==> config.mk <==
export PLATFORM = asap7
export DESIGN_NAME = core_mem_bridge_flat
export DESIGN_NICKNAME = d
export VERILOG_FILES = /design/src/rtl/core_mem_bridge_if.sv /design/src/rtl/core_mem_bridge.sv /design/src/flat_wrapper.sv
export SDC_FILE = /design/constraint.sdc
export NUM_CORES = 1
export LEC_CHECK = 0
export ABC_CLOCK_PERIOD_IN_PS = 320
export BUFFER_PORTS_ARGS = -buffer_cell BUFx2_ASAP7_75t_R
export CAP_MARGIN = 30
export CORE_MARGIN = 3
export CORE_UTILIZATION = 50
export CORNER = TC
export CTS_BUF_LIST = BUFx16f_ASAP7_75t_R
export CTS_CLUSTER_DIAMETER = 25
export DETAILED_ROUTE_END_ITERATION = 12
export GPL_TIMING_DRIVEN = 0
export PLACE_DENSITY_LB_ADDON = 0.12
export SLEW_MARGIN = 40
export SYNTH_ARGS = -nofsm -noshare
export SYNTH_HDL_FRONTEND = slang
export SYNTH_SLANG_ARGS = --single-unit
==> constraint.sdc <==
# times in ps, capacitances in fF
create_clock -name clk -period 320 [get_ports clk]
set_clock_uncertainty 5 [all_clocks]
set_input_delay 16 -clock clk [delete_from_list [all_inputs] [get_ports clk]]
set_output_delay 16 -clock clk [all_outputs]
set_load 2 [all_outputs]
==> src/rtl/core_mem_bridge_if.sv <==
// Bundles the core memory-access port and the downstream in-order memory port of
// core_mem_bridge. The bridge uses the master view; the core/memory environment uses the slave view.
interface core_mem_bridge_if #(
  parameter int ADDR_WIDTH    = 32,
  parameter int DATA_WIDTH    = 128,
  parameter int RSERIAL_WIDTH = 4,
  parameter int WSERIAL_WIDTH = 4
) ();
  // Core side
  logic [ADDR_WIDTH-1:0]    memAccessAddr;
  logic [DATA_WIDTH-1:0]    memAccessWriteData;
  logic                     memAccessRE;
  logic                     memAccessWE;
  logic                     memAccessReadBusy;
  logic                     memAccessWriteBusy;
  logic [RSERIAL_WIDTH-1:0] nextMemReadSerial;
  logic [WSERIAL_WIDTH-1:0] nextMemWriteSerial;
  logic                     memReadDataReady;
  logic [DATA_WIDTH-1:0]    memReadData;
  logic [RSERIAL_WIDTH-1:0] memReadSerial;
  logic                     memAccessResponseValid;
  logic [WSERIAL_WIDTH-1:0] memAccessResponseSerial;
  // Memory side
  logic                     mem_req_valid;
  logic                     mem_req_ready;
  logic                     mem_req_we;
  logic [ADDR_WIDTH-1:0]    mem_req_addr;
  logic [DATA_WIDTH-1:0]    mem_req_wdata;
  logic                     mem_rsp_valid;
  logic [DATA_WIDTH-1:0]    mem_rsp_rdata;

  modport master (
    input  memAccessAddr, memAccessWriteData, memAccessRE, memAccessWE,
    output memAccessReadBusy, memAccessWriteBusy, nextMemReadSerial, nextMemWriteSerial,
    output memReadDataReady, memReadData, memReadSerial,
    output memAccessResponseValid, memAccessResponseSerial,
    output mem_req_valid, mem_req_we, mem_req_addr, mem_req_wdata,
    input  mem_req_ready, mem_rsp_valid, mem_rsp_rdata
  );

  modport slave (
    output memAccessAddr, memAccessWriteData, memAccessRE, memAccessWE,
    input  memAccessReadBusy, memAccessWriteBusy, nextMemReadSerial, nextMemWriteSerial,
    input  memReadDataReady, memReadData, memReadSerial,
    input  memAccessResponseValid, memAccessResponseSerial,
    input  mem_req_valid, mem_req_we, mem_req_addr, mem_req_wdata,
    output mem_req_ready, mem_rsp_valid, mem_rsp_rdata
  );
endinterface

==> src/rtl/core_mem_bridge.sv <==
// Core-to-memory bridge: serial assignment, request FIFO, in-order response tracker, busy back-pressure.
// Define CORE_MEM_BRIDGE_PERF_COUNTER_EN to add saturating read/write/busy-cycle counters.
module core_mem_bridge #(
  parameter int ADDR_WIDTH      = 32,
  parameter int DATA_WIDTH      = 128,
  parameter int RSERIAL_WIDTH   = 4,
  parameter int WSERIAL_WIDTH   = 4,
  parameter int REQ_DEPTH       = 4,
  parameter int MAX_OUTSTANDING = 8
) (
  input  logic              clk,
  input  logic              rst,
  core_mem_bridge_if.master bus,
  output logic              proto_error
`ifdef CORE_MEM_BRIDGE_PERF_COUNTER_EN
  ,
  output logic [31:0]       perf_read_count,
  output logic [31:0]       perf_write_count,
  output logic [31:0]       perf_busy_cycles
`endif
);
  localparam int SW  = (RSERIAL_WIDTH > WSERIAL_WIDTH) ? RSERIAL_WIDTH : WSERIAL_WIDTH;
  localparam int RPW = $clog2(REQ_DEPTH);
  localparam int RCW = $clog2(REQ_DEPTH + 1);
  localparam int TPW = $clog2(MAX_OUTSTANDING);
  localparam int OW  = $clog2(MAX_OUTSTANDING + 1);
  localparam logic [RCW-1:0] REQ_FULL = RCW'(REQ_DEPTH);
  localparam logic [OW-1:0]  OCC_FULL = OW'(MAX_OUTSTANDING);

  typedef struct packed {
    logic                  we;
    logic [ADDR_WIDTH-1:0] addr;
    logic [DATA_WIDTH-1:0] wdata;
    logic [SW-1:0]         serial;
  } req_t;

  typedef struct packed {
    logic          we;
    logic [SW-1:0] serial;
  } trk_t;

  req_t [REQ_DEPTH-1:0]       req_mem_q, req_mem_d;
  logic [RPW-1:0]             req_wp_q, req_wp_d, req_rp_q, req_rp_d;
  logic [RCW-1:0]             req_cnt_q, req_cnt_d;
  trk_t [MAX_OUTSTANDING-1:0] trk_mem_q, trk_mem_d;
  logic [TPW-1:0]             trk_wp_q, trk_wp_d, trk_rp_q, trk_rp_d;
  logic [OW-1:0]              trk_cnt_q, trk_cnt_d;
  logic [OW-1:0]              occ_q, occ_d;
  logic [RSERIAL_WIDTH-1:0]   rserial_q, rserial_d;
  logic [WSERIAL_WIDTH-1:0]   wserial_q, wserial_d;
  logic                       rd_vld_q, rd_vld_d, wr_vld_q, wr_vld_d;
  logic [DATA_WIDTH-1:0]      rd_data_q, rd_data_d;
  logic [RSERIAL_WIDTH-1:0]   rd_ser_q, rd_ser_d;
  logic [WSERIAL_WIDTH-1:0]   wr_ser_q, wr_ser_d;
  logic                       proto_q, proto_d;

  logic busy, acc_rd, acc_wr, push, pop, rsp;
  req_t head;
  trk_t thead;

  // Downstream handshake: a request transfers on any rising edge where mem_req_valid && mem_req_ready;
  // valid never waits on ready and the head fields stay stable until that edge. Responses need no ready.
  assign busy   = (req_cnt_q == REQ_FULL) || (occ_q == OCC_FULL);
  assign acc_rd = bus.memAccessRE && !busy;
  assign acc_wr = bus.memAccessWE && !bus.memAccessRE && !busy;
  assign push   = acc_rd || acc_wr;
  assign pop    = (req_cnt_q != '0) && bus.mem_req_ready;
  assign rsp    = bus.mem_rsp_valid && (trk_cnt_q != '0);
  assign head   = req_mem_q[req_rp_q];
  assign thead  = trk_mem_q[trk_rp_q];

  always_comb begin
    req_mem_d = req_mem_q;
    req_wp_d  = req_wp_q;
    req_rp_d  = req_rp_q;
    trk_mem_d = trk_mem_q;
    trk_wp_d  = trk_wp_q;
    trk_rp_d  = trk_rp_q;
    rserial_d = rserial_q;
    wserial_d = wserial_q;
    rd_vld_d  = 1'b0;
    wr_vld_d  = 1'b0;
    rd_data_d = rd_data_q;
    rd_ser_d  = rd_ser_q;
    wr_ser_d  = wr_ser_q;
    if (push) begin
      req_mem_d[req_wp_q].we     = acc_wr;
      req_mem_d[req_wp_q].addr   = bus.memAccessAddr;
      req_mem_d[req_wp_q].wdata  = bus.memAccessWriteData;
      req_mem_d[req_wp_q].serial = acc_wr ? SW'(wserial_q) : SW'(rserial_q);
      req_wp_d = req_wp_q + RPW'(1);
    end
    if (acc_rd) rserial_d = rserial_q + RSERIAL_WIDTH'(1);
    if (acc_wr) wserial_d = wserial_q + WSERIAL_WIDTH'(1);
    if (pop) begin
      req_rp_d = req_rp_q + RPW'(1);
      trk_mem_d[trk_wp_q].we     = head.we;
      trk_mem_d[trk_wp_q].serial = head.serial;
      trk_wp_d = trk_wp_q + TPW'(1);
    end
    if (rsp) begin
      trk_rp_d = trk_rp_q + TPW'(1);
      if (thead.we) begin
        wr_vld_d = 1'b1;
        wr_ser_d = thead.serial[WSERIAL_WIDTH-1:0];
      end else begin
        rd_vld_d  = 1'b1;
        rd_data_d = bus.mem_rsp_rdata;
        rd_ser_d  = thead.serial[RSERIAL_WIDTH-1:0];
      end
    end
    // Occupancy counts queued plus in-flight, so it is bounded by the tracker size.
    req_cnt_d = req_cnt_q + RCW'(push) - RCW'(pop);
    trk_cnt_d = trk_cnt_q + OW'(pop) - OW'(rsp);
    occ_d     = occ_q + OW'(push) - OW'(rsp);
    proto_d   = proto_q || (bus.memAccessRE && bus.memAccessWE) ||
                (bus.mem_rsp_valid && (trk_cnt_q == '0));
  end

  always_ff @(posedge clk or negedge rst) begin
    if (!rst) begin
      req_mem_q <= '0;
      trk_mem_q <= '0;
      req_wp_q  <= '0;
      req_rp_q  <= '0;
      req_cnt_q <= '0;
      trk_wp_q  <= '0;
      trk_rp_q  <= '0;
      trk_cnt_q <= '0;
      occ_q     <= '0;
      rserial_q <= '0;
      wserial_q <= '0;
      rd_vld_q  <= 1'b0;
      wr_vld_q  <= 1'b0;
      rd_data_q <= '0;
      rd_ser_q  <= '0;
      wr_ser_q  <= '0;
      proto_q   <= 1'b0;
    end else begin
      req_mem_q <= req_mem_d;
      trk_mem_q <= trk_mem_d;
      req_wp_q  <= req_wp_d;
      req_rp_q  <= req_rp_d;
      req_cnt_q <= req_cnt_d;
      trk_wp_q  <= trk_wp_d;
      trk_rp_q  <= trk_rp_d;
      trk_cnt_q <= trk_cnt_d;
      occ_q     <= occ_d;
      rserial_q <= rserial_d;
      wserial_q <= wserial_d;
      rd_vld_q  <= rd_vld_d;
      wr_vld_q  <= wr_vld_d;
      rd_data_q <= rd_data_d;
      rd_ser_q  <= rd_ser_d;
      wr_ser_q  <= wr_ser_d;
      proto_q   <= proto_d;
    end
  end

  assign bus.memAccessReadBusy       = busy;
  assign bus.memAccessWriteBusy      = busy;
  assign bus.nextMemReadSerial       = rserial_q;
  assign bus.nextMemWriteSerial      = wserial_q;
  assign bus.memReadDataReady        = rd_vld_q;
  assign bus.memReadData             = rd_data_q;
  assign bus.memReadSerial           = rd_ser_q;
  assign bus.memAccessResponseValid  = wr_vld_q;
  assign bus.memAccessResponseSerial = wr_ser_q;
  assign bus.mem_req_valid           = (req_cnt_q != '0);
  assign bus.mem_req_we              = head.we;
  assign bus.mem_req_addr            = head.addr;
  assign bus.mem_req_wdata           = head.wdata;
  assign proto_error                 = proto_q;

`ifdef CORE_MEM_BRIDGE_PERF_COUNTER_EN
  logic [31:0] perf_rd_q, perf_rd_d, perf_wr_q, perf_wr_d, perf_busy_q, perf_busy_d;

  always_comb begin
    perf_rd_d   = perf_rd_q;
    perf_wr_d   = perf_wr_q;
    perf_busy_d = perf_busy_q;
    if (acc_rd && (perf_rd_q != 32'hFFFF_FFFF)) perf_rd_d = perf_rd_q + 32'd1;
    if (acc_wr && (perf_wr_q != 32'hFFFF_FFFF)) perf_wr_d = perf_wr_q + 32'd1;
    if ((bus.memAccessRE || bus.memAccessWE) && busy && (perf_busy_q != 32'hFFFF_FFFF))
      perf_busy_d = perf_busy_q + 32'd1;
  end

  always_ff @(posedge clk or negedge rst) begin
    if (!rst) begin
      perf_rd_q   <= '0;
      perf_wr_q   <= '0;
      perf_busy_q <= '0;
    end else begin
      perf_rd_q   <= perf_rd_d;
      perf_wr_q   <= perf_wr_d;
      perf_busy_q <= perf_busy_d;
    end
  end

  assign perf_read_count  = perf_rd_q;
  assign perf_write_count = perf_wr_q;
  assign perf_busy_cycles = perf_busy_q;
`endif
endmodule

==> src/flat_wrapper.sv <==
// flat-port wrapper written by rule: the top's interface ports become plain ports
module core_mem_bridge_flat 
#(
  parameter int ADDR_WIDTH      = 32,
  parameter int DATA_WIDTH      = 128,
  parameter int RSERIAL_WIDTH   = 4,
  parameter int WSERIAL_WIDTH   = 4,
  parameter int REQ_DEPTH       = 4,
  parameter int MAX_OUTSTANDING = 8
)
  (clk, rst, proto_error, bus_memAccessAddr, bus_memAccessWriteData, bus_memAccessRE, bus_memAccessWE, bus_memAccessReadBusy, bus_memAccessWriteBusy, bus_nextMemReadSerial, bus_nextMemWriteSerial, bus_memReadDataReady, bus_memReadData, bus_memReadSerial, bus_memAccessResponseValid, bus_memAccessResponseSerial, bus_mem_req_valid, bus_mem_req_we, bus_mem_req_addr, bus_mem_req_wdata, bus_mem_req_ready, bus_mem_rsp_valid, bus_mem_rsp_rdata);
  core_mem_bridge_if #(.ADDR_WIDTH(ADDR_WIDTH), .DATA_WIDTH(DATA_WIDTH), .RSERIAL_WIDTH(RSERIAL_WIDTH), .WSERIAL_WIDTH(WSERIAL_WIDTH)) bus_i ();
  input  logic clk;
  input  logic rst;
  output logic proto_error;
  input wire logic [$bits(bus_i.memAccessAddr)-1:0] bus_memAccessAddr;
  input wire logic [$bits(bus_i.memAccessWriteData)-1:0] bus_memAccessWriteData;
  input wire logic [$bits(bus_i.memAccessRE)-1:0] bus_memAccessRE;
  input wire logic [$bits(bus_i.memAccessWE)-1:0] bus_memAccessWE;
  output wire logic [$bits(bus_i.memAccessReadBusy)-1:0] bus_memAccessReadBusy;
  output wire logic [$bits(bus_i.memAccessWriteBusy)-1:0] bus_memAccessWriteBusy;
  output wire logic [$bits(bus_i.nextMemReadSerial)-1:0] bus_nextMemReadSerial;
  output wire logic [$bits(bus_i.nextMemWriteSerial)-1:0] bus_nextMemWriteSerial;
  output wire logic [$bits(bus_i.memReadDataReady)-1:0] bus_memReadDataReady;
  output wire logic [$bits(bus_i.memReadData)-1:0] bus_memReadData;
  output wire logic [$bits(bus_i.memReadSerial)-1:0] bus_memReadSerial;
  output wire logic [$bits(bus_i.memAccessResponseValid)-1:0] bus_memAccessResponseValid;
  output wire logic [$bits(bus_i.memAccessResponseSerial)-1:0] bus_memAccessResponseSerial;
  output wire logic [$bits(bus_i.mem_req_valid)-1:0] bus_mem_req_valid;
  output wire logic [$bits(bus_i.mem_req_we)-1:0] bus_mem_req_we;
  output wire logic [$bits(bus_i.mem_req_addr)-1:0] bus_mem_req_addr;
  output wire logic [$bits(bus_i.mem_req_wdata)-1:0] bus_mem_req_wdata;
  input wire logic [$bits(bus_i.mem_req_ready)-1:0] bus_mem_req_ready;
  input wire logic [$bits(bus_i.mem_rsp_valid)-1:0] bus_mem_rsp_valid;
  input wire logic [$bits(bus_i.mem_rsp_rdata)-1:0] bus_mem_rsp_rdata;
  assign bus_i.memAccessAddr = bus_memAccessAddr;
  assign bus_i.memAccessWriteData = bus_memAccessWriteData;
  assign bus_i.memAccessRE = bus_memAccessRE;
  assign bus_i.memAccessWE = bus_memAccessWE;
  assign bus_memAccessReadBusy = bus_i.memAccessReadBusy;
  assign bus_memAccessWriteBusy = bus_i.memAccessWriteBusy;
  assign bus_nextMemReadSerial = bus_i.nextMemReadSerial;
  assign bus_nextMemWriteSerial = bus_i.nextMemWriteSerial;
  assign bus_memReadDataReady = bus_i.memReadDataReady;
  assign bus_memReadData = bus_i.memReadData;
  assign bus_memReadSerial = bus_i.memReadSerial;
  assign bus_memAccessResponseValid = bus_i.memAccessResponseValid;
  assign bus_memAccessResponseSerial = bus_i.memAccessResponseSerial;
  assign bus_mem_req_valid = bus_i.mem_req_valid;
  assign bus_mem_req_we = bus_i.mem_req_we;
  assign bus_mem_req_addr = bus_i.mem_req_addr;
  assign bus_mem_req_wdata = bus_i.mem_req_wdata;
  assign bus_i.mem_req_ready = bus_mem_req_ready;
  assign bus_i.mem_rsp_valid = bus_mem_rsp_valid;
  assign bus_i.mem_rsp_rdata = bus_mem_rsp_rdata;
  core_mem_bridge #(.ADDR_WIDTH(ADDR_WIDTH), .DATA_WIDTH(DATA_WIDTH), .RSERIAL_WIDTH(RSERIAL_WIDTH), .WSERIAL_WIDTH(WSERIAL_WIDTH), .REQ_DEPTH(REQ_DEPTH), .MAX_OUTSTANDING(MAX_OUTSTANDING)) u_core (.clk(clk), .rst(rst), .bus(bus_i), .proto_error(proto_error));
endmodule
==> out/results.tsv, run 1 <==
stage	metric	value	unit
status	status	finished with violations	
status	failing checks	setup timing	
setup_path	startpoint types	register	
timing	Final Critical Period	370	ps
worst_hold_path	HP Class	in -> reg	
setup_path	Crit. End Element	primary output	
routing	post-route ant nets	0	
floorplanning	Initial Util	50.5	%
global_route	first-pass GRT wire length	28200	um
placed_design	GP Congestion	0.587	
routing	routed wire length per instance	2.62	um
routing	DR pass1 iterations	4	
floorplanning	die height	41.4	um
cts	Root Driver	BUFx16f	
routing	DRC Markers	0	
floorplanning	num ports	605	
synthesis	Synth cell types	31	
global_route	total congestion overflow	0	
synthesis	sequential fraction of the synthesis area	52.6	%
synthesis	Ys Warns	1	
cts	H-tree depth	2	
layout	layout cell share with drive strength beyond 1	41.4	%
global_route	Total GRT Usage	13.1	%
routing	1st-iter DRT viols	1359	
timing	Worst Tran Pin Value	145	ps
timing	unrepaired setup endpoints after global routing	true	
global_route	largest net degree at the start of global routing	65	
cts	Worst-path clk slew	22	ps
global_route	vias in the first global route	46100	
setup_path	Crit Path Class	reg -> out	
cts	CTS tree	built	
synthesis	#FFs+latches synth	868	
timing	Final Max Tran Viols	0	
synthesis	average size of a mapped cell	0.143	sq um
cts	clk sink count	868	
layout	# diodes	0	
placed_design	# port buffers	604	
floorplanning	Core Region	0.00124	sq mm
timing	period utilization	116	%
setup_path	worst path required time	299	ps
layout	nets	7329	
cts	Skew-Pair Late Insertion Delay	90	ps
placed_design	DP HPWL	13100	um
timing	setup violators final	906	
placed_design	Placed Cells incl. Taps	6201	
job	max_cap viols	0	
pwr	Pleak	611	nW
floorplanning	Die Wd	41.4	um
timing	Peak Freq	2.70	GHz
synthesis	Synth Instances	4389	
layout	synth-to-layout area growth	35.1	%
floorplanning	full die area	0.00171	sq mm
pwr	power per standard cell area	24800	mW/mm^2
layout	post-route non-filler standard cell count	7397	
timing	Max-Slew Margin vs Limit	54.6	%
cts	Num CTS Buffers	49	
setup_path	CP arrival	349	ps
setup_path	peak fanout along the critical path	10	
synthesis	Post-Syn Area	626	sq um
timing	Final Hold Fails	0	
routing	WL final	19400	um
routing	Via Count	52400	
timing	final worst-path setup slack	-50.4	ps
cts	Max clock buf depth	3	
floorplanning	Cell Rows	130	
pwr	Worst VDD drop	8.55	mV
timing	Worst Hold Slack	10.1	ps
routing	vias per std cell	7.08	
area by class of cell:
type / count / area [sq um]
Sequential cell: 868 / 329
Inverter: 516 / 22.6
Fill cell: 6268 / 394
Tie cell: 868 / 38.0
Timing Repair Buffer: 1727 / 137
Multi-Input combinational cell: 2672 / 249
Clock buffer: 49 / 15.7
Clock inverter: 40 / 2.87
Tap cell: 326 / 9.51
Buffer: 331 / 41.9
sequential cells by signal, summed over array words and instances, names as in the netlist, 2 cells and up:
| register | flops |
|---|---|
| u_core.req_mem_q | 660 |
| u_core.bus.memReadData | 128 |
| u_core.trk_mem_q | 40 |
| u_core.bus.memAccessResponseSerial | 4 |
| u_core.bus.memReadSerial | 4 |
| u_core.bus.nextMemReadSerial | 4 |
| u_core.bus.nextMemWriteSerial | 4 |
| u_core.occ_q | 4 |
| u_core.trk_cnt_q | 4 |
| u_core.req_cnt_q | 3 |
| u_core.trk_rp_q | 3 |
| u_core.trk_wp_q | 3 |
| u_core.req_rp_q | 2 |
| u_core.req_wp_q | 2 |
logic make-up (layout without fill, tap and decap cells):
group,Yosys count,count (layout),share of synthesized area (%)
other,1,868,0.00699
adder cells (fa/ha/maj),2,2,0.0652
AND/OR/NAND/NOR,1265,1265,18.0
XOR/XNOR,23,23,0.589
AO/OA/AOI/OAI,1382,1382,20.8
flip-flops,868,868,52.6
buffers and inverters,848,2663,7.90
report_power, final:
part           internal, mW  switching (mW)
registers              5.49           0.884
clock network          1.09            1.17
logic                  6.28            6.09
worst max-delay path, stage by stage, from the launching register on:
cell	delay [ps]
DFFASRHQNx1	62
BUFx6f	28
BUFx12f	23
BUFx12f	24
BUFx12f	24
OA211x2	32
AO21x1	31
BUFx3	25
placed cells by master, fill, tap and decap left out, types with 2 or more instances in the layout:
master / count
INVx1: 521
AOI21x1: 19
OR3x1: 19
INVx3: 9
AND4x1: 6
INVx4: 2
OAI21x1: 4
OR2x2: 7
AO21x1: 974
BUFx12f: 78
AO221x1: 5
BUFx16f: 50
NAND2x1: 237
BUFx2: 1724
BUFx3: 139
XOR2x2: 4
OA211x2: 184
NOR2x1: 472
AND3x1: 11
INVx2: 20
NOR2x2: 19
INVx8: 2
BUFx6f: 77
OA21x2: 177
AND2x2: 353
OA31x2: 4
TIEHIx1: 868
BUFx4f: 20
BUFx24: 15
XNOR2x2: 19
AO21x2: 14
FAx1: 2
OR4x1: 140
DFFASRHQNx1: 868
cells in the mapped netlist, drive strengths merged:
master     instances  area share, %
AND4               6          0.098
FA                 2          0.065
NOR2             491            6.9
AND2             354            5.0
AND3              11           0.15
OA31               4           0.14
OAI21              4          0.075
AO221              5           0.12
OA211            184            3.4
XNOR2             19           0.49
OR3               19           0.27
NAND2            237            3.3
OR2                7          0.098
XOR2               4           0.10
DFFASRHQN        868             53
BUF              332            4.3
AOI21             19           0.35
AO21             988             14
TIEHI              1         0.0070
OR4              140            2.3
OA21             177            2.9
INV              516            3.6
OA33               1          0.023
metrics by stage:
stage                     utilization [%]  setup slack (ps)  setup TNS [ps]  total power, mW  cell area, sq um
after CTS                            68.0             -53.7          -16175             20.8               843
after detailed placement             58.4             -32.9          -15140             17.4               724
after floorplan                         -              19.7               0             14.7               664
after global placement               57.9             -1395        -1144240             17.4               717
final                                68.2             -50.4          -18407             21.0               846
after global routing                 68.2             -61.2          -24217             21.7               846
final timing paths:
check / cells past startpoint / startpoint / to / slack (ps)
min in group asynchronous: 5 / rst / u_core.req_mem_q[371] / 17
max: 7 / u_core.req_rp_q[0] / bus_mem_req_wdata[45] / -50
min: 6 / bus_memAccessWriteData[14] / u_core.req_mem_q[183] / 10
max in group asynchronous: 9 / rst / u_core.req_mem_q[436] / -23
min reg2reg: 2 / u_core.req_mem_q[515] / u_core.req_mem_q[515] / 64
max reg2reg: 10 / u_core.occ_q[0] / u_core.req_mem_q[198] / -35
what timing repair did:
item	CTS	global route
hold buffers	1063	0
hold endpoints to repair	1045	0
pin swaps	12	2
gates cloned	25	1
setup buffers	19	0
setup endpoints to repair	941	944
resized for setup	538	59
routing by layer:
layer | vias up | GRT usage, % | wire length, um
M2 | 28600 | 30.8 | 6570
M6 | 2 | 0.00357 | 1
M3 | 4548 | 25.1 | 8850
M7 | - | 0.0678 | 11
M5 | 14 | 3.78 | 908
M1 | 18700 | - | -
M4 | 549 | 4.83 | 3010
(Power assumes the default switching activity.)
==> inputs of run 2 (changes only) <==
SKIP_CTS_REPAIR_TIMING = 1   (was default)
==> out/results.tsv, run 2 (synthesized netlist as in run 1, its figures left out) <==
stage	metric	value	unit
routing	post-route ant nets	0	
cts	Root Driver	BUFx16f	
setup_path	FF-to-FF setup slack	-42	ps
routing	M3 wire len	8790	um
timing	Final Max Tran Viols	0	
routing	Via Count	51700	
layout	commonest cells after routing, fill and taps aside	1712 x BUFx2, 977 x AO21x1, 868 x DFFASRHQNx1, 868 x TIEHIx1, 522 x INVx1	
global_route	total congestion overflow	0	
setup_path	Crit path depth	7	
layout	layout cell share with drive strength beyond 1	40.3	%
setup_path	startpoint types	register	
setup_path	Crit Path Class	reg -> out	
timing	Peak Freq	2.69	GHz
layout	synth-to-layout area growth	32.6	%
status	status	finished with violations	
routing	DRT M2 WL	6530	um
timing	final worst-path setup slack	-51.6	ps
setup_path	CP arrival	351	ps
pwr	Pleak	583	nW
setup_path	CP startpoint	u_core.req_rp_q[0]	
cts	H-tree depth	2	
timing	Final Hold Fails	0	
setup_path	reg2reg end	u_core.req_mem_q[236]	
global_route	first-pass GRT wire length	25300	um
global_route	vias in the first global route	39700	
setup_path	Crit. End Element	primary output	
job	max_cap viols	0	
routing	routed wire length per instance	2.60	um
floorplanning	Initial Util	50.5	%
timing	Final Critical Period	372	ps
routing	WL final	19000	um
cts	Worst-path clk slew	17	ps
timing	setup violators final	1055	
setup_path	worst path required time	299	ps
setup_path	Setup crit end	bus_mem_req_wdata[9]	
layout	# diodes	0	
timing	Max-Slew Margin vs Limit	56.2	%
pwr	NetSw	8.03	mW
pwr	Worst VDD drop	8.68	mV
pwr	Sequential Power Share	31.0	%
routing	DR pass1 iterations	4	
timing	setup_tns	-29730	ps
setup_path	Crit path largest cell delay	60	ps
layout	most common cell after layout, fill and taps aside	BUFx2	
pwr	Int Power	12.5	mW
setup_path	most frequent CP cell	BUFx6f	
setup_path	critical path's slowest cell	DFFASRHQNx1	
pwr	clock share of power	11.0	%
placed_design	DP Worst Slack	-32.9	ps
layout	Biggest register	u_core.req_mem_q	
worst_hold_path	HP Class	in -> reg	
placed_design	# port buffers	604	
cts	Max clock buf depth	3	
setup_path	cell count of the worst reg-to-reg path	7	
floorplanning	full die area	0.00171	sq mm
floorplanning	Core Region	0.00124	sq mm
timing	unrepaired setup endpoints after global routing	true	
pwr	power per standard cell area	24800	mW/mm^2
cts	clk sink count	868	
floorplanning	num ports	605	
timing	Worst Tran Pin Value	140	ps
setup_path	cells along the critical path	BUFx6f > BUFx6f > BUFx12f > NAND2x1 > OA211x2 > AO21x1 > BUFx2	
floorplanning	die height	41.4	um
setup_path	Buf+Inv Stages, Crit Path	4	
routing	DRC Markers	0	
floorplanning	Die Wd	41.4	um
routing	vias per std cell	7.08	
cts	CTS tree	built	
setup_path	worst flop-to-flop path startpoint	u_core.occ_q[1]	
global_route	largest net degree at the start of global routing	65	
layout	max reg flops	660	
routing	1st-iter DRT viols	1329	
setup_path	Top Family by Delay on Critical Path	buffers and inverters	
floorplanning	Cell Rows	130	
placed_design	GP Congestion	0.587	
pwr	Gate power share	58.1	%
placed_design	Area after DPL	724	sq um
layout	nets	7238	
placed_design	DP HPWL	13100	um
global_route	Total GRT Usage	11.9	%
pwr	sw frac	39.0	%
routing	M4 wire len	2910	um
layout	post-route cell area	830	sq um
cts	Num CTS Buffers	49	
timing	period utilization	116	%
cts	Skew-Pair Late Insertion Delay	90	ps
status	failing checks	setup timing	
setup_path	peak fanout along the critical path	10	
layout	fin util	67.0	%
run 2: cell count changes in the layout (fill, tap and decap cells not counted), sizes merged:
cell,delta
BUF,-91
run 2: layout make-up:
type / count / area, sq um
tie cells: 868 / 38.0
inverters: 516 / 22.6
clock buffers: 49 / 15.7
plain buffers: 332 / 36.0
multi-input cells: 2672 / 248
repair buffers: 1635 / 129
fillers: 6354 / 410
flip-flops and latches: 868 / 329
well taps: 326 / 9.51
clock inverters: 40 / 2.87
run 2: worst min path at each step:
| stage | startpoint | end | slack, ps | cells past startpoint |
|---|---|---|---|---|
| after global placement | bus_memAccessWriteData[51] | u_core.req_mem_q[55] | 41 | 2 |
| after CTS | rst | u_core.req_mem_q[32] | -89 | 1 |
| after global routing | bus_mem_rsp_rdata[31] | u_core.bus.memReadData[31] | -0.4 | 5 |
| final | bus_mem_rsp_rdata[25] | u_core.bus.memReadData[25] | 3 | 5 |
| after detailed placement | rst | u_core.req_mem_q[32] | 16 | 1 |
| after floorplan | rst | u_core.bus.memAccessResponseSerial[0] | -10 | 0 |
run 2: power groups by stage:
| stage | logic, mW | registers, mW | clock network [mW] |
|---|---|---|---|
| detailed placement | 11.0 | 6.43 | 0 |
| global route | 12.4 | 6.44 | 2.36 |
| CTS | 11.0 | 6.36 | 2.27 |
| floorplan | 8.38 | 6.35 | 0 |
| finish | 11.9 | 6.37 | 2.26 |
| global placement | 10.9 | 6.53 | 0 |
run 2: stage by stage:
| stage | cells | total power [mW] | hold slack (ps) |
|---|---|---|---|
| 6_report | 7306 | 20.6 | 2.58 |
| 5_1_grt | 7306 | 21.3 | -0.434 |
| 4_1_cts | 6290 | 19.6 | -88.8 |
| 3_5_place_dp | 6201 | 17.4 | 15.6 |
| 3_3_place_gp | 6186 | 17.4 | 40.5 |
| 2_1_floorplan | 5256 | 14.7 | -10.2 |
run 2: tightest hold or removal path, stage by stage:
cell and delay (ps):
BUFx2 15, BUFx2 16, BUFx2 15, OR4x1 13
OA21x2 17
run 2: metal layers:
| metal | global-route usage [%] | share of wire, % | up-vias |
|---|---|---|---|
| M6 | 0 | 0 | 0 |
| M2 | 28.5 | 34 | 28300 |
| M1 | - | - | 18500 |
| M5 | 3.75 | 4.1 | 2 |
| M7 | 0 | 0 | - |
| M3 | 21.7 | 46 | 4365 |
| M4 | 4.96 | 15 | 548 |
==> inputs of run 3 (changes only) <==
--- a/config.mk
+++ b/config.mk
@@ -15,2 +15,3 @@
 export CTS_CLUSTER_DIAMETER = 25
+export CTS_CLUSTER_SIZE = 25
 export DETAILED_ROUTE_END_ITERATION = 12
--- a/constraint.sdc
+++ b/constraint.sdc
@@ -5,2 +5,2 @@
 set_output_delay 16 -clock clk [all_outputs]
-set_load 2 [all_outputs]
+set_load 10 [all_outputs]
==> out/results.tsv, run 3 (synthesized netlist as in run 1, its figures left out) <==
stage	metric	value	unit
status	status	finished with violations	
status	failing checks	setup timing	
routing	DRT M2 WL	6450	um
layout	post-route non-filler standard cell count	7122	
timing	period utilization	117	%
layout	# diodes	0	
timing	Peak Freq	2.68	GHz
timing	Final Hold Fails	0	
setup_path	startpoint types	register	
cts	Root Driver	BUFx16f	
global_route	total congestion overflow	0	
pwr	power per standard cell area	28000	mW/mm^2
pwr	Pleak	562	nW
floorplanning	Die Wd	41.4	um
layout	Biggest register	u_core.req_mem_q	
routing	post-route ant nets	0	
setup_path	worst path required time	299	ps
layout	most common cell after layout, fill and taps aside	BUFx2	
placed_design	DP HPWL	13000	um
pwr	Worst VDD drop	10.4	mV
layout	layout cell share with drive strength beyond 1	38.8	%
timing	Max-Slew Margin vs Limit	33.3	%
timing	final worst-path setup slack	-53.4	ps
layout	Filler Cells Inserted	6487	
cts	CTS tree	built	
worst_hold_path	HP Class	in -> reg	
cts	Max clock buf depth	3	
routing	1st-iter DRT viols	1448	
global_route	largest net degree at the start of global routing	65	
routing	M4 wire len	2730	um
routing	routed wire length per instance	2.59	um
timing	Worst Tran Pin Value	213	ps
routing	vias per std cell	7.15	
floorplanning	full die area	0.00171	sq mm
floorplanning	num ports	605	
cts	Worst-path clk slew	21	ps
timing	Final Max Tran Viols	0	
cts	H-tree depth	2	
routing	Via Count	50900	
routing	M3 wire len	8570	um
layout	nets	7092	
global_route	vias in the first global route	39900	
pwr	Power, Total	22.8	mW
routing	DRC Markers	0	
job	max_cap viols	0	
setup_path	Crit. End Element	primary output	
placed_design	GP Congestion	0.592	
routing	WL final	18500	um
placed_design	Placed Cells incl. Taps	6201	
floorplanning	Core Region	0.00124	sq mm
layout	max reg flops	660	
setup_path	Crit Path Class	reg -> out	
setup_path	peak fanout along the critical path	10	
layout	synth-to-layout area growth	29.6	%
timing	Final Critical Period	373	ps
timing	setup violators final	917	
floorplanning	die height	41.4	um
timing	unrepaired setup endpoints after global routing	true	
setup_path	CP arrival	352	ps
cts	Num CTS Buffers	40	
global_route	Total GRT Usage	11.8	%
routing	DR pass1 iterations	4	
floorplanning	Initial Util	50.5	%
layout	Reg area	329	sq um
layout	area of the multi-input gates	248	sq um
cts	clk sink count	868	
global_route	first-pass GRT wire length	25200	um
cts	Skew-Pair Late Insertion Delay	86	ps
floorplanning	Cell Rows	130	
layout	commonest cells after routing, fill and taps aside	1499 x BUFx2, 973 x AO21x1, 868 x DFFASRHQNx1, 868 x TIEHIx1, 513 x INVx1	
placed_design	# port buffers	604	
## run 3: worst max-delay path, cell delays in order, from the launching register on
cell and delay (ps):
DFFASRHQNx1 56, BUFx3 27, BUFx6f 26, BUFx6f 28
BUFx3 32, OA211x2 36, AO21x1 24, BUFx3 29
## run 3: per-stage QoR
step           utilization [%]  cell area, sq um  setup WS (ps)  setup TNS [ps]  hold WS, ps
2_1_floorplan                -               664           5.81               0        -10.2
3_3_place_gp              57.9               717          -1414        -1143000         40.8
3_5_place_dp              58.4               724          -50.3          -15811         23.9
4_1_cts                   59.5               737           -151          -37506        -78.5
5_1_grt                   65.5               811          -66.8          -36967       -0.597
6_report                  65.5               811          -53.4          -27666         2.58
## run 3: area by class of cell
| cell class | count | area share, % |
|---|---|---|
| inverter | 516 | 2.79 |
| tie | 868 | 4.68 |
| buffer | 332 | 3.93 |
| timing repair buffer | 1498 | 14.7 |
| tap | 326 | 1.17 |
| clock buffer | 41 | 1.62 |
| sequential | 868 | 40.6 |
| multi-input combinational | 2672 | 30.5 |
| clock inverter | 1 | 0.0144 |
## run 3: worst paths after layout
check,to,slack (ps),cells after the start,from
setup / recovery,bus_mem_req_wdata[99],-53,7,u_core.req_rp_q[0]
hold / removal,u_core.bus.memReadData[34],3,5,bus_mem_rsp_rdata[34]
setup reg to reg,u_core.req_mem_q[310],-45,7,u_core.occ_q[1]
hold reg to reg,u_core.req_mem_q[655],64,2,u_core.req_mem_q[655]
max in group asynchronous,u_core.req_mem_q[94],-0.5,6,rst
min in group asynchronous,u_core.req_mem_q[197],5,3,rst
## run 3: power breakdown
part | leakage [nW] | switching [mW] | total (mW) | internal (mW)
sequential | 151 | 0.880 | 6.36 | 5.48
combinational | 390 | 8.50 | 14.5 | 5.95
clock | 21.1 | 1.04 | 1.93 | 0.890
## run 3: metal layers
layer | global-route usage, % | up-vias | part of all wire, %
M2 | 28.4 | 28100 | 35
M7 | 0.0420 | - | 0
M6 | 0 | 2 | 0.049
M5 | 3.81 | 7 | 3.9
M3 | 21.5 | 4163 | 46
M4 | 4.58 | 454 | 15
M1 | - | 18200 | -
